## src/rtl/seq_mul16_pkg.sv

```systemverilog
// Shared types and constants for the sequential shift-add multiplier.
// Holds the FSM state enum, default width and counter-width helper.
package seq_mul16_pkg;

  localparam int W_DEF   = 16;
  localparam int SLICE_W = 4;

  function automatic int cnt_w(input int w);
    return (w > 1) ? $clog2(w) : 1;
  endfunction

  localparam int CNT_W = cnt_w(W_DEF);

  typedef enum logic [1:0] {
    IDLE = 2'd0,
    RUN  = 2'd1,
    DONE = 2'd2
  } state_e;

endpackage

```

## src/rtl/seq_mul16_add.sv

```systemverilog
// mul_add2w: N-bit combinational adder from 4-bit carry-select slices.
// Ports: a_i, b_i (addends), s_o (sum), cout_o (carry out). N % 4 == 0.
module mul_add2w
  import seq_mul16_pkg::*;
#(
  parameter int N = 32
) (
  input  logic [N-1:0] a_i,
  input  logic [N-1:0] b_i,
  output logic [N-1:0] s_o,
  output logic         cout_o
);

  localparam int NS = N / SLICE_W;

  logic [NS:0] c;

  assign c[0] = 1'b0;

  for (genvar g = 0; g < NS; g++) begin : g_slice
    logic [SLICE_W:0] s0;
    logic [SLICE_W:0] s1;

    // Both carry-in outcomes precomputed; the ripple only drives muxes.
    assign s0 = {1'b0, a_i[SLICE_W*g +: SLICE_W]}
              + {1'b0, b_i[SLICE_W*g +: SLICE_W]};
    assign s1 = s0 + (SLICE_W+1)'(1);

    assign s_o[SLICE_W*g +: SLICE_W] =
      c[g] ? s1[SLICE_W-1:0] : s0[SLICE_W-1:0];
    assign c[g+1] = c[g] ? s1[SLICE_W] : s0[SLICE_W];
  end

  assign cout_o = c[NS];

endmodule

```

## src/rtl/seq_mul16.sv

```systemverilog
// seq_mul16: W-bit unsigned sequential shift-add multiplier, 2W product.
// Ports: clk, rst (sync, active-high), start, a, b -> busy, done, product.
// Option: SEQ_MUL16_EARLY_EXIT_EN ends RUN once the multiplier is spent.
module seq_mul16
  import seq_mul16_pkg::*;
#(
  parameter int W = W_DEF
) (
  input  logic           clk,
  input  logic           rst,
  input  logic           start,
  input  logic [W-1:0]   a,
  input  logic [W-1:0]   b,
  output logic           busy,
  output logic           done,
  output logic [2*W-1:0] product
);

  localparam int CW = cnt_w(W);
  localparam logic [CW-1:0] LAST = CW'(W-1);

  state_e          state_q;
  logic [2*W-1:0]  mcand_q;
  logic [2*W-1:0]  acc_q;
  logic [2*W-1:0]  acc_d;
  logic [2*W-1:0]  sum;
  logic [W-1:0]    mplier_q;
  logic [W-1:0]    mplier_d;
  logic [CW-1:0]   cnt_q;
  logic            busy_q;
  logic            done_q;
  logic [2*W-1:0]  prod_q;
  logic            last_iter;
  logic            add_cout_unused;

  mul_add2w #(
    .N (2*W)
  ) u_add (
    .a_i    (acc_q),
    .b_i    (mcand_q),
    .s_o    (sum),
    .cout_o (add_cout_unused)
  );

  always_comb begin
    acc_d     = mplier_q[0] ? sum : acc_q;
    mplier_d  = mplier_q >> 1;
    last_iter = (cnt_q == LAST);
`ifdef SEQ_MUL16_EARLY_EXIT_EN
    // No set bits left: remaining iterations would add nothing.
    last_iter = last_iter | (mplier_d == '0);
`endif
  end

  always_ff @(posedge clk) begin
    if (rst) begin
      state_q  <= IDLE;
      mcand_q  <= '0;
      acc_q    <= '0;
      mplier_q <= '0;
      cnt_q    <= '0;
      busy_q   <= 1'b0;
      done_q   <= 1'b0;
      prod_q   <= '0;
    end else begin
      unique case (state_q)
        IDLE: begin
          done_q <= 1'b0;
          if (start) begin
            mcand_q  <= {{W{1'b0}}, a};
            mplier_q <= b;
            acc_q    <= '0;
            cnt_q    <= '0;
            busy_q   <= 1'b1;
            state_q  <= RUN;
          end
        end
        RUN: begin
          acc_q    <= acc_d;
          mcand_q  <= mcand_q << 1;
          mplier_q <= mplier_d;
          cnt_q    <= cnt_q + CW'(1);
          if (last_iter) begin
            // Take the sum of this final iteration, not the stale acc.
            prod_q  <= acc_d;
            done_q  <= 1'b1;
            state_q <= DONE;
          end
        end
        DONE: begin
          done_q  <= 1'b0;
          busy_q  <= 1'b0;
          state_q <= IDLE;
        end
        default: begin
          done_q  <= 1'b0;
          busy_q  <= 1'b0;
          state_q <= IDLE;
        end
      endcase
    end
  end

  assign busy    = busy_q;
  assign done    = done_q;
  assign product = prod_q;

endmodule

```

## config.mk

```make
export PLATFORM = ihp-sg13g2
export DESIGN_NAME = seq_mul16
export DESIGN_NICKNAME = d
export VERILOG_FILES = /design/src/rtl/seq_mul16_pkg.sv /design/src/rtl/seq_mul16_add.sv /design/src/rtl/seq_mul16.sv
export SDC_FILE = /design/constraint.sdc
export NUM_CORES = 1
export LEC_CHECK = 0
export ABC_AREA = 1
export BUFFER_PORTS_ARGS = -buffer_cell sg13g2_buf_4
export CAP_MARGIN = 20
export CORE_ASPECT_RATIO = 1.75
export CORE_UTILIZATION = 53
export DETAILED_ROUTE_END_ITERATION = 6
export PLACE_DENSITY = 0.78
export SETUP_SLACK_MARGIN = 0.5
export SLEW_MARGIN = 10
export SYNTH_ARGS = -nofsm -noshare
export SYNTH_HDL_FRONTEND = slang
export SYNTH_SLANG_ARGS = --single-unit
export TNS_END_PERCENT = 5
```

## constraint.sdc

```tcl
create_clock -name clk -period 2.8 [get_ports clk]
set_input_delay 0.28 -clock clk [delete_from_list [all_inputs] [get_ports clk]]
set_output_delay 0.28 -clock clk [all_outputs]
set_load 0.01 [all_outputs]
```

Word level (Yosys, flattened, before mapping)
Cells that the tools add are included.
- register bits after elaboration: 120
- output and inout bits: 34
- $add $sub $neg: 16
- equality and inequality tests: 4
- multiplexer cells: 27
- bitwise operators: 1
- reductions and logical operators: 7
- operator list (cell ; count):
    $pmux W32 S2 ; 2
    $mux W32 ; 3
    $add A4 B4 Y5 ; 7
    $mux W4 ; 8
    $pmux W16 S2 ; 1
    $add A5 B1 Y5 const B ; 6
    $mux W16 ; 1
    $add A4 B1 Y4 const B ; 2
    $pmux W4 S2 ; 1
    $reduce_and A2 Y1 ; 4
    $mux W1 ; 7
    $add A4 B4 Y4 ; 1
    $eq A4 B4 Y1 const B ; 1
    $mux W2 ; 2
    $ne A2 B2 Y1 const B ; 2
    $pmux W2 S2 ; 1
    $eq A2 B1 Y1 const B ; 1
    $logic_not A2 Y1 ; 1
    $pmux W1 S2 ; 1
    $reduce_bool A2 Y1 ; 1
    $reduce_or A2 Y1 ; 1
    $not A1 Y1 ; 1

Logic depth before layout (Yosys ltp)
Gate-level depths: netlist of the first run.
- word-level depth: 11
- depth in mapped cells: 30

Cells and area by module
From an unflattened synthesis of the first run, not the netlist that was laid out.
- cells, all modules: 893
- area total of the unflattened synthesis: 13235.3 sq um
- by module, submodules not included (module ; times used ; cells each ; area each (sq um)):
    seq_mul16 ; 1 ; 662 ; 10851.2
    mul_add2w ; 1 ; 231 ; 2384.1

Least setup slack after synthesis of the first run
OpenSTA, ideal clock, no wires.
- path kind: register to register
- start: register acc_q[0]
- end: register prod_q[31] (netlist: product[31])
- setup time: 122 ps
- arrival time: 2770 ps
- data required time: 2678 ps
- setup slack: -92 ps
- cell stages (with the launch flop): 31
- period minus slack after synthesis: 2892 ps
- path through: dfrbpq_1 -> nand2_2 -> o21ai_1 -> nand2_2 -> nand2_2 -> nand2_2 -> nand2_2 -> nand3_1 -> nor3_2 -> nor2b_2 -> nor3_2 -> nand3_1 -> nand2_2 -> nand3_1 -> nor3_2 -> nor2b_2 -> nor3_2 -> nand3_1 -> nand2_2 -> nand3_1 -> nor3_2 -> nor2b_2 -> nor3_2 -> nand3_1 -> nand2_2 -> nand3_1 -> nor2_1 -> nand2_1 -> nand3_1 -> nand2_1 -> a21oi_2
- cells in the longest elaborated chain, start to end: 9
- RTL lines (what ; line ; RTL):
    from (decl) ; seq_mul16.sv:24 ; logic [2*W-1:0] acc_q;
    from (signal assigned) ; seq_mul16.sv:59 ; acc_q <= '0;
    from (signal assigned) ; seq_mul16.sv:72 ; acc_q <= '0;
    from (signal assigned) ; seq_mul16.sv:79 ; acc_q <= acc_d;
    $add A4 B4 Y5 ; seq_mul16_add.sv:26 ; + {1'b0, b_i[SLICE_W*g +: SLICE_W]};
    $mux W1 (6 in series) ; seq_mul16_add.sv:31 ; assign c[g+1] = c[g] ? s1[SLICE_W] : s0[SLICE_W];
    $mux W4 ; seq_mul16_add.sv:30 ; c[g] ? s1[SLICE_W-1:0] : s0[SLICE_W-1:0];
    $mux W32 ; seq_mul16.sv:46 ; acc_d = mplier_q[0] ? sum : acc_q;
    to (signal assigned) ; seq_mul16.sv:64 ; prod_q <= '0;
    to (signal assigned) ; seq_mul16.sv:85 ; prod_q <= acc_d;
    to (decl) ; seq_mul16.sv:32 ; logic [2*W-1:0] prod_q;
Every way passes these cells.
A chain may end at the register's enable or synchronous reset.

Final worst setup path of the first run
Ends and elaborated chain as after synthesis.

==> results of run 1 <==
-- per-layer routing --
| metal | track usage (%) | vias to the layer above |
|---|---|---|
| Metal4 | 0.131 | 2 |
| Metal3 | 12.8 | 142 |
| Metal1 | - | 3181 |
| Metal5 | 0 | - |
| Metal2 | 23.7 | 2514 |
-- power groups by stage --
stage	clock [uW]	sequential, uW	combinational, uW
floorplan	0	2420	195
global placement	0	2430	273
detailed placement	0	2430	278
finish	2360	2410	286
global route	2480	2420	322
CTS	2380	2410	281
-- Yosys cell counts (12+ instances only) --
cell type | number | share of area [%]
xnor2_1 | 26 | 3.2
nand3_1 | 38 | 2.9
nor2_1 | 59 | 3.6
a22oi_1 | 19 | 1.7
nand2b_1 | 19 | 1.5
nor2b_1 | 12 | 0.92
nand2_1 | 79 | 4.9
o21ai_1 | 129 | 9.9
dfrbpq_1 | 120 | 50
inv_1 | 60 | 2.8
buf_1 | 44 | 2.7
xor2_1 | 33 | 4.1
a21oi_1 | 99 | 7.6
-- repair_timing --
action | in CTS | in global routing
pin swaps | 4 | 4
endpoints found under the setup margin | 22 | 28
setup buffers | 1 | 6
resized for setup | 1 | 10
hold buffers | 0 | 0
-- final cells by class --
| class | instances | area [sq um] | area share (%) |
|---|---|---|---|
| inverters | 60 | 327 | 2.10 |
| repair buffers | 162 | 1690 | 10.8 |
| multi-input cells | 554 | 5260 | 33.8 |
| clock inverters | 8 | 43.5 | 0.279 |
| clock buffers | 49 | 1500 | 9.65 |
| flip-flops and latches | 120 | 5890 | 37.8 |
| tie cells | 120 | 871 | 5.59 |
-- path summary, 6_finish.rpt --
check / startpoint / endpoint / slack (ps)
min: rst / mcand_q[27] / 80
max reg2reg: acc_q[0] / product[31] / -170
max: acc_q[0] / product[31] / -170
min reg2reg: state_q[1] / busy / 280
-- logic make-up after synthesis --
logic type	share of synthesized area (%)
flops	49.8
buf+inv	5.82
xor+xnor	7.25
other cells	0.0615
compound gates	19.7
simple gates	17.2
mux	0.154
-- registers in the layout (all words and copies together), names as in the netlist --
register,flops
state_q,2
busy,1
mcand_q,32
cnt_q,4
acc_q,32
product,32
done,1
mplier_q,16
-- metrics by stage --
step / setup TNS, ps / utilization [%] / instance area (sq um) / power (uW)
after floorplan: -437 / - / 12700 / 2620
after global placement: 0 / 64.4 / 14000 / 2700
after detailed placement: -244 / 64.4 / 14000 / 2710
after CTS: -502 / 71.6 / 15500 / 5080
after global routing: -3530 / 72.0 / 15600 / 5220
final: -659 / 72.0 / 15600 / 5060
==> results by group, run 1 <==
Detailed routing
  • Antenna-violating nets left: 0
  • 1st-iter DRT viols: 340
  • Via-to-Cell Ratio: 5.44
  • Residual DRC: 0
  • Wl on Metal2: 12400 microns
  • Metal3 wire len: 8680 microns
  • WL per Instance: 20.5 microns
  • Vias post-DR: 5839
  • Final Routed Wirelength: 22000 microns
  • Metal4 wire length: 872 microns
  • Top Metal Used: Metal5
  • Drt pass-1 iters: 4

Floorplan
  • Die span in x: 148 microns
  • Core Area: 21700 sq um
  • Initial Util: 54.5%
  • Die Height: 232 microns
  • Ports: 69
  • Die area: 34400 sq um
  • Rows: 51
  • Tap Count: 0

Clock tree
  • CTS tree: done
  • Reg clk slew, reported paths: 20 ps
  • Clock Root Buffer: buf_8
  • Clock Tree Buf Depth: 3
  • Cts bufs inserted: 49
  • Clk Latency, worst-skew pair: 370 ps
  • Clk sinks: 120
  • CTS HTree Levels: 5

Global routing
  • Global-route wire length before repair: 35500 microns
  • Largest net degree at the start of global routing: 17
  • Remaining Overflow, GRT: 0
  • Initial antenna violation count: 0
  • Number of global-route vias before repair: 5758
  • Total track usage: 8.86%

Placement
  • Final HPWL DP: 16300 microns
  • Setup WS pre-CTS: -100 ps
  • Number of I/O port buffers: 68
  • Placed instance count: 1009
  • Gpl congestion: 0.524

Logic synthesis
  • Cell Area, Synth: 11800 sq um
  • Sequential fraction of the synthesis area: 49.8%
  • Synth Flop Type: dfrbpq_1
  • Flops & latches, synth: 120
  • Mapped Cells: 782
  • YS warnings: 1
  • Synth cell types: 29
  • Syn Area/Cell: 15.1 sq um

STA
  • Hold Vio Cnt, Final: 0
  • Fmax: 337 MHz
  • Final setup vio count: 7
  • Clk_skew: 10.1 ps
  • Max-slew headroom: 82.0%
  • Fin crit period: 2970 ps
  • Period utilisation layout: 106%
  • Pins over their fanout limit: 1
  • Final hold slack: 83.5 ps
  • Slew Viols, Final: 0
  • Worst-Margin Slew: 451 ps
  • Unrepaired setup endpoints after global routing: yes
  • Final setup margin: -168 ps

Pwr
  • Clock share of power: 46.7%
  • Sequential share of power: 47.7%
  • Leakage: 0.476 uW
  • Pwr/cell area: 325 nW/um^2
  • P_sw: 869 uW
  • Peak supply drop: 3.88 mV
  • Combinational Power Share: 5.7%
  • P_int: 4190 uW
  • Sw frac: 17.2%

Setup path
  • Crit path kind: reg2reg
  • WP buf/inv: 0
  • CP startpoint kind: register
  • Crit-path slowest cell: dfrbpq_2
  • Critical Path Fanout Max: 5
  • CP required: 3030 ps
  • Worst reg-to-reg path cell count: 30
  • Critical path's top delay family: simple AND/OR/NAND/NOR gates
  • Critical path's largest stage delay: 180 ps
  • Cell mode on critical path: nand2_2
  • Cell count along the critical path: 30
  • CP Capture Type: register
  • Worst Path Arrival: 3200 ps

Cells and area
  • Share of cells above drive strength 1: 14.2%
  • Layout area overhead: 32.0%
  • Most frequent cells in the layout: 129 x o21ai_1, 120 x tiehi, 115 x dfrbpq_1, 98 x a21oi_1, 90 x buf_1
  • Most common cell after layout, fill and taps aside: o21ai_1
  • Final nets: 1102
  • Fin cells: 1073
  • Fillcell total: 1046
  • Ant diodes: 0

Min path
  • Hold depth: 2
  • Type of the tightest min-delay check: in2reg

Status
  • Failing checks: max-fanout violations, negative setup slack
  • Status: finished with violations

Job
  • Max-Cap Viols: 0
No activity file was read; power rests on OpenSTA's default activity.
==> inputs of run 2 (changes only) <==
Settings changed: TNS_END_PERCENT 5 to default.
==> run 2 against run 1 <==
Compared with the run above: the run still ends with max-fanout violations, negative setup slack unresolved; utilization grew 6.8 points; die area is the same; largest power group unchanged; final cell count grew 11%; sequential power is essentially flat; combinational power grew 11%.
==> results by group, run 2 (same netlist as run 1, synthesis figures left out) <==
Status
  • Status: finished with violations
  • Failing checks: max-fanout violations, negative setup slack

Pwr
  • Pwr/cell area: 300 nW/um^2
  • Combinational Power Share: 6.2%
  • Peak supply drop: 5.16 mV
  • P_sw: 908 uW
  • Sw frac: 17.8%
  • P_int: 4200 uW
  • Clock share of power: 46.4%
  • Leakage: 0.444 uW
  • Sequential share of power: 47.4%

Setup path
  • CP Capture Type: register
  • Critical path's largest stage delay: 200 ps
  • Worst r2r src: mcand_q[1]
  • Critical Path Fanout Max: 3
  • CP startpoint kind: register
  • FF-to-FF setup slack: -700 ps
  • CP required: 3020 ps
  • Worst reg-to-reg path cell count: 39
  • Crit-path slowest cell: dfrbpq_2
  • Crit path kind: reg2reg
  • FF-to-FF End: acc_q[7]
  • Cell mode on critical path: buf_1
  • Worst Path Arrival: 3720 ps

STA
  • Max-slew headroom: 75.6%
  • Worst-Margin Slew: 612 ps
  • Hold Vio Cnt, Final: 0
  • Clk_skew: 7.95 ps
  • Fin crit period: 3500 ps
  • Unrepaired setup endpoints after global routing: yes
  • Pins over their fanout limit: 1
  • Fmax: 286 MHz
  • Slew Viols, Final: 0
  • Setup TNS: -15260 ps
  • Period utilisation layout: 125%
  • Final setup margin: -700 ps
  • Final hold slack: 88.1 ps
  • Final setup vio count: 30

Clock tree
  • CTS HTree Levels: 5
  • Cts bufs inserted: 49
  • Clk Latency, worst-skew pair: 370 ps
  • Clock Tree Buf Depth: 3
  • CTS tree: done
  • Clock Root Buffer: buf_8
  • Clk sinks: 120
  • Reg clk slew, reported paths: 20 ps

Cells and area
  • Fin cells: 1195
  • Util after Layout: 78.7%
  • Most common cell after layout, fill and taps aside: buf_1
  • Ant diodes: 0
  • Layout area overhead: 44.4%
  • Share of cells above drive strength 1: 21.7%
  • Multi-input logic area: 5450 sq um
  • Most frequent cells in the layout: 145 x buf_1, 129 x o21ai_1, 120 x tiehi, 113 x dfrbpq_1, 79 x a21oi_1
  • Fillcell total: 810
  • Storage element area: 5890 sq um
  • Design Area, Final: 17000 sq um
  • Final nets: 1224

Job
  • Max-Cap Viols: 0

Floorplan
  • Ports: 69
  • Core Area: 21700 sq um
  • Die Height: 232 microns
  • Die area: 34400 sq um
  • Tap Count: 0
  • Die span in x: 148 microns
  • Initial Util: 54.5%
  • Rows: 51

Detailed routing
  • 1st-iter DRT viols: 631
  • Vias post-DR: 7129
  • Final Routed Wirelength: 30500 microns
  • Drt pass-1 iters: 5
  • Residual DRC: 0
  • Antenna-violating nets left: 0
  • Via-to-Cell Ratio: 5.97
  • WL per Instance: 25.5 microns

Placement
  • Gpl congestion: 0.510
  • Final HPWL DP: 16100 microns
  • Post-DP Area: 13900 sq um
  • Number of I/O port buffers: 68
  • Placed instance count: 1003

Global routing
  • Initial antenna violation count: 0
  • Total track usage: 10.5%
  • Remaining Overflow, GRT: 0
  • Global-route wire length before repair: 41400 microns
  • Largest net degree at the start of global routing: 17
  • Number of global-route vias before repair: 6439

Min path
  • Hold path startpoint: rst
  • Worst Hold Path EP: mcand_q[26]
  • Type of the tightest min-delay check: in2reg
  • Hold depth: 2
run 2: cell types whose count changed in the layout (fill, tap and decap cells not counted), sizes merged:
cell	change
buf	+122
run 2: routing by layer:
metal | share of wire, % | wire length [microns] | up-vias | global-route usage, %
Metal1 | - | - | 3415 | -
Metal4 | 14 | 4170 | 22 | 1.91
Metal2 | 51 | 15500 | 3198 | 28.0
Metal5 | 0.12 | 38 | - | 0
Metal3 | 35 | 10700 | 494 | 13.7
run 2: area by class of cell:
| type | instances | share of cell area, % |
|---|---|---|
| multi-input combinational | 554 | 32.0 |
| clock buffer | 49 | 8.82 |
| inverter | 60 | 1.93 |
| timing repair buffer | 284 | 17.4 |
| tie | 120 | 5.11 |
| sequential | 120 | 34.6 |
| clock inverter | 8 | 0.255 |
run 2: worst max-delay path: cells and delay by family (launching register included):
| kind | cells | cell delay (ps) |
|---|---|---|
| AOI/OAI and AO/OA | 3 | 420 |
| and+or+nand+nor | 8 | 640 |
| DFF | 1 | 200 |
| buffers and inverters | 28 | 2090 |
run 2: how the worst max path moves through the flow:
stage               startpoint     endpoint  slack [ps]
CTS                   acc_q[5]     acc_q[7]         -20
global route        mcand_q[1]    acc_q[31]        -860
floorplan             acc_q[0]  product[31]         -70
global placement    mcand_q[0]  product[31]          50
finish              mcand_q[1]     acc_q[7]        -700
detailed placement  mcand_q[1]  product[31]         -80
run 2: what timing repair did:
item / CTS / global route
hold buffers: 0 / 0
gates resized for setup: 10 / 122
endpoints found under the hold margin: 0 / 0
setup buffers: 116 / 19
pin swaps: 10 / 28
gates cloned: 0 / 0
endpoints found under the setup margin: 20 / 44
run 2: through the flow:
step	setup slack, ps	total power, uW
after detailed placement	-80.7	2710
after CTS	-18.7	5060
after global placement	46.2	2700
final	-700	5110
after global routing	-858	5250
after floorplan	-74.1	2620
run 2: power by group through the flow:
stage,Clock (uW),Sequential [uW],Combinational [uW]
after floorplan,0,2420,195
after global placement,0,2430,271
after detailed placement,0,2430,275
after CTS,2370,2420,280
after global routing,2480,2420,347
final,2370,2420,317
==> inputs of run 3 (changes only) <==
Settings changed: CAP_MARGIN 20 to default, CORE_UTILIZATION 53 to 45, PLACE_DENSITY 0.78 to 0.67.
==> run 3 against run 2 <==
Compared with the run above: the run still ends with max-fanout violations, negative setup slack unresolved; fmax grew 22%; non-clock buffer count shrank 105; clock power is essentially flat; register-to-register slack gained 640 ps; utilization shrank 18 points; global-route usage shrank 2.8 points; sequential power is essentially flat; routed wire length shrank 27%; largest cell class unchanged.
==> results by group, run 3 (same netlist as run 1, synthesis figures left out) <==
Pwr
  • Leakage: 0.718 uW
  • Combinational Power Share: 5.7%
  • Pwr/cell area: 320 nW/um^2
  • P_int: 4190 uW
  • Clock share of power: 46.6%
  • Peak supply drop: 4.87 mV
  • Sw frac: 17.1%
  • Sequential share of power: 47.7%
  • P_sw: 865 uW

Cells and area
  • Fillcell total: 1398
  • Share of cells above drive strength 1: 15.4%
  • Ant diodes: 0
  • Most frequent cells in the layout: 129 x o21ai_1, 120 x tiehi, 116 x dfrbpq_1, 102 x buf_1, 89 x a21oi_1
  • Layout area overhead: 33.7%
  • Most common cell after layout, fill and taps aside: o21ai_1
  • Final nets: 1119

STA
  • Slew Viols, Final: 0
  • Unrepaired setup endpoints after global routing: yes
  • Fin crit period: 2860 ps
  • Final setup vio count: 5
  • Hold Vio Cnt, Final: 0
  • Clk_skew: 14.5 ps
  • Final hold slack: 94.6 ps
  • Setup TNS: -136 ps
  • Worst-Margin Slew: 503 ps
  • Final setup margin: -58.0 ps
  • Period utilisation layout: 102%
  • Max-slew headroom: 79.9%
  • Pins over their fanout limit: 1
  • Fmax: 350 MHz

Floorplan
  • Rows: 56
  • Initial Util: 45.8%
  • Ports: 69
  • Die Height: 249 microns
  • Tap Count: 0
  • Die area: 39300 sq um
  • Core Area: 25800 sq um
  • Die span in x: 157 microns

Detailed routing
  • 1st-iter DRT viols: 290
  • Via-to-Cell Ratio: 5.30
  • Residual DRC: 0
  • WL per Instance: 20.3 microns
  • Final Routed Wirelength: 22100 microns
  • Drt pass-1 iters: 4
  • Vias post-DR: 5776
  • Antenna-violating nets left: 0

Setup path
  • CP required: 3040 ps
  • Crit path kind: reg2reg
  • CP Capture Type: register
  • Worst Path Arrival: 3100 ps
  • CP startpoint kind: register
  • Critical Path Fanout Max: 5

Clock tree
  • Cts bufs inserted: 49
  • Clk Latency, worst-skew pair: 370 ps
  • Reg clk slew, reported paths: 20 ps
  • Clock Tree Buf Depth: 3
  • CTS tree: done
  • CTS HTree Levels: 5
  • Clk sinks: 120
  • Clock Root Buffer: buf_8

Status
  • Failing checks: max-fanout violations, negative setup slack
  • Status: finished with violations

Min path
  • Type of the tightest min-delay check: in2reg

Global routing
  • Total track usage: 7.67%
  • Remaining Overflow, GRT: 0
  • Number of global-route vias before repair: 5711
  • Initial antenna violation count: 0
  • Global-route wire length before repair: 35000 microns
  • Largest net degree at the start of global routing: 17

Placement
  • Number of I/O port buffers: 68
  • Setup WS pre-CTS: -30.7 ps
  • Final HPWL DP: 16400 microns
  • Gpl congestion: 0.506

Job
  • Max-Cap Viols: 0
==> run 3: cell count changes in the layout (fill, tap and decap cells not counted), moves of 5 or more <==
cell,delta
nor2_2,-5
nand2_1,+7
buf_2,-45
nand2_2,-7
a21oi_1,+10
buf_1,-43
nor2_1,+5
a21oi_2,-10
buf_8,-18
==> run 3: layer usage <==
metal	track usage [%]	vias to the layer above	routed length, microns	share of wire, %
Metal3	11.6	98	9000	41
Metal1	-	3214	-	-
Metal4	0.146	0	646	2.9
Metal5	0	-	0	0
Metal2	19.7	2464	12500	56
==> run 3: final timing paths <==
path	startpoint	slack, ps	endpoint	depth (start not counted)
worst max register to register	mcand_q[4]	-60	product[31]	27
worst min-delay path	rst	90	mcand_q[18]	2
worst max-delay path	mcand_q[4]	-60	product[31]	27
worst min register to register	state_q[1]	280	busy	1
==> run 3: layout make-up <==
class                      instances  area (sq um)  share of cell area, %
sequential                       120          5890                   37.3
multi-input combinational        554          5330                   33.7
timing repair buffer             179          1830                   11.6
clock buffer                      49          1500                   9.53
tie                              120           871                   5.52
inverter                          60           328                   2.08
clock inverter                     8          43.5                  0.276
==> run 3: timing repair <==
action / CTS / global route
setup buffers: 9 / 11
hold buffers: 0 / 0
setup endpoints to repair: 20 / 27
resized for setup: 9 / 17
pin swaps: 4 / 7
==> run 3: power by group through the flow <==
stage	registers (uW)	clock network [uW]	logic [uW]
6_report	2410	2360	287
5_1_grt	2420	2480	325
4_1_cts	2420	2380	282
3_5_place_dp	2430	0	279
3_3_place_gp	2430	0	277
2_1_floorplan	2420	0	195
==> run 3: worst max-delay path, stage by stage (launching register included) <==
cell and delay, ps:
dfrbpq_1 180, nand2_1 90, o21ai_1 170, xor2_1 170, inv_1 90, nor3_2 130, nor2b_2 60, nor3_2 80
nand3_1 110, nand2_2 50, nand3_1 110, nor3_2 110, nor2b_2 60, nor3_2 90, nand3_1 130, nand2_2 50
nand3_1 120, nor3_2 120, nor2b_2 60, nor3_2 90, nand3_1 120, nand2_2 80, nand3_1 100, nor2_1 80
nand2_1 60, nand3_1 70, nand2_1 90, a21oi_2 60
==> run 3: per-stage QoR <==
stage	util (%)	area (sq um)	cells	power [uW]
finish	61.2	15800	1090	5060
global route	61.2	15800	1090	5220
floorplan	-	12700	901	2620
CTS	60.6	15600	1079	5080
global placement	54.2	14000	1013	2710
detailed placement	54.2	14000	1013	2710
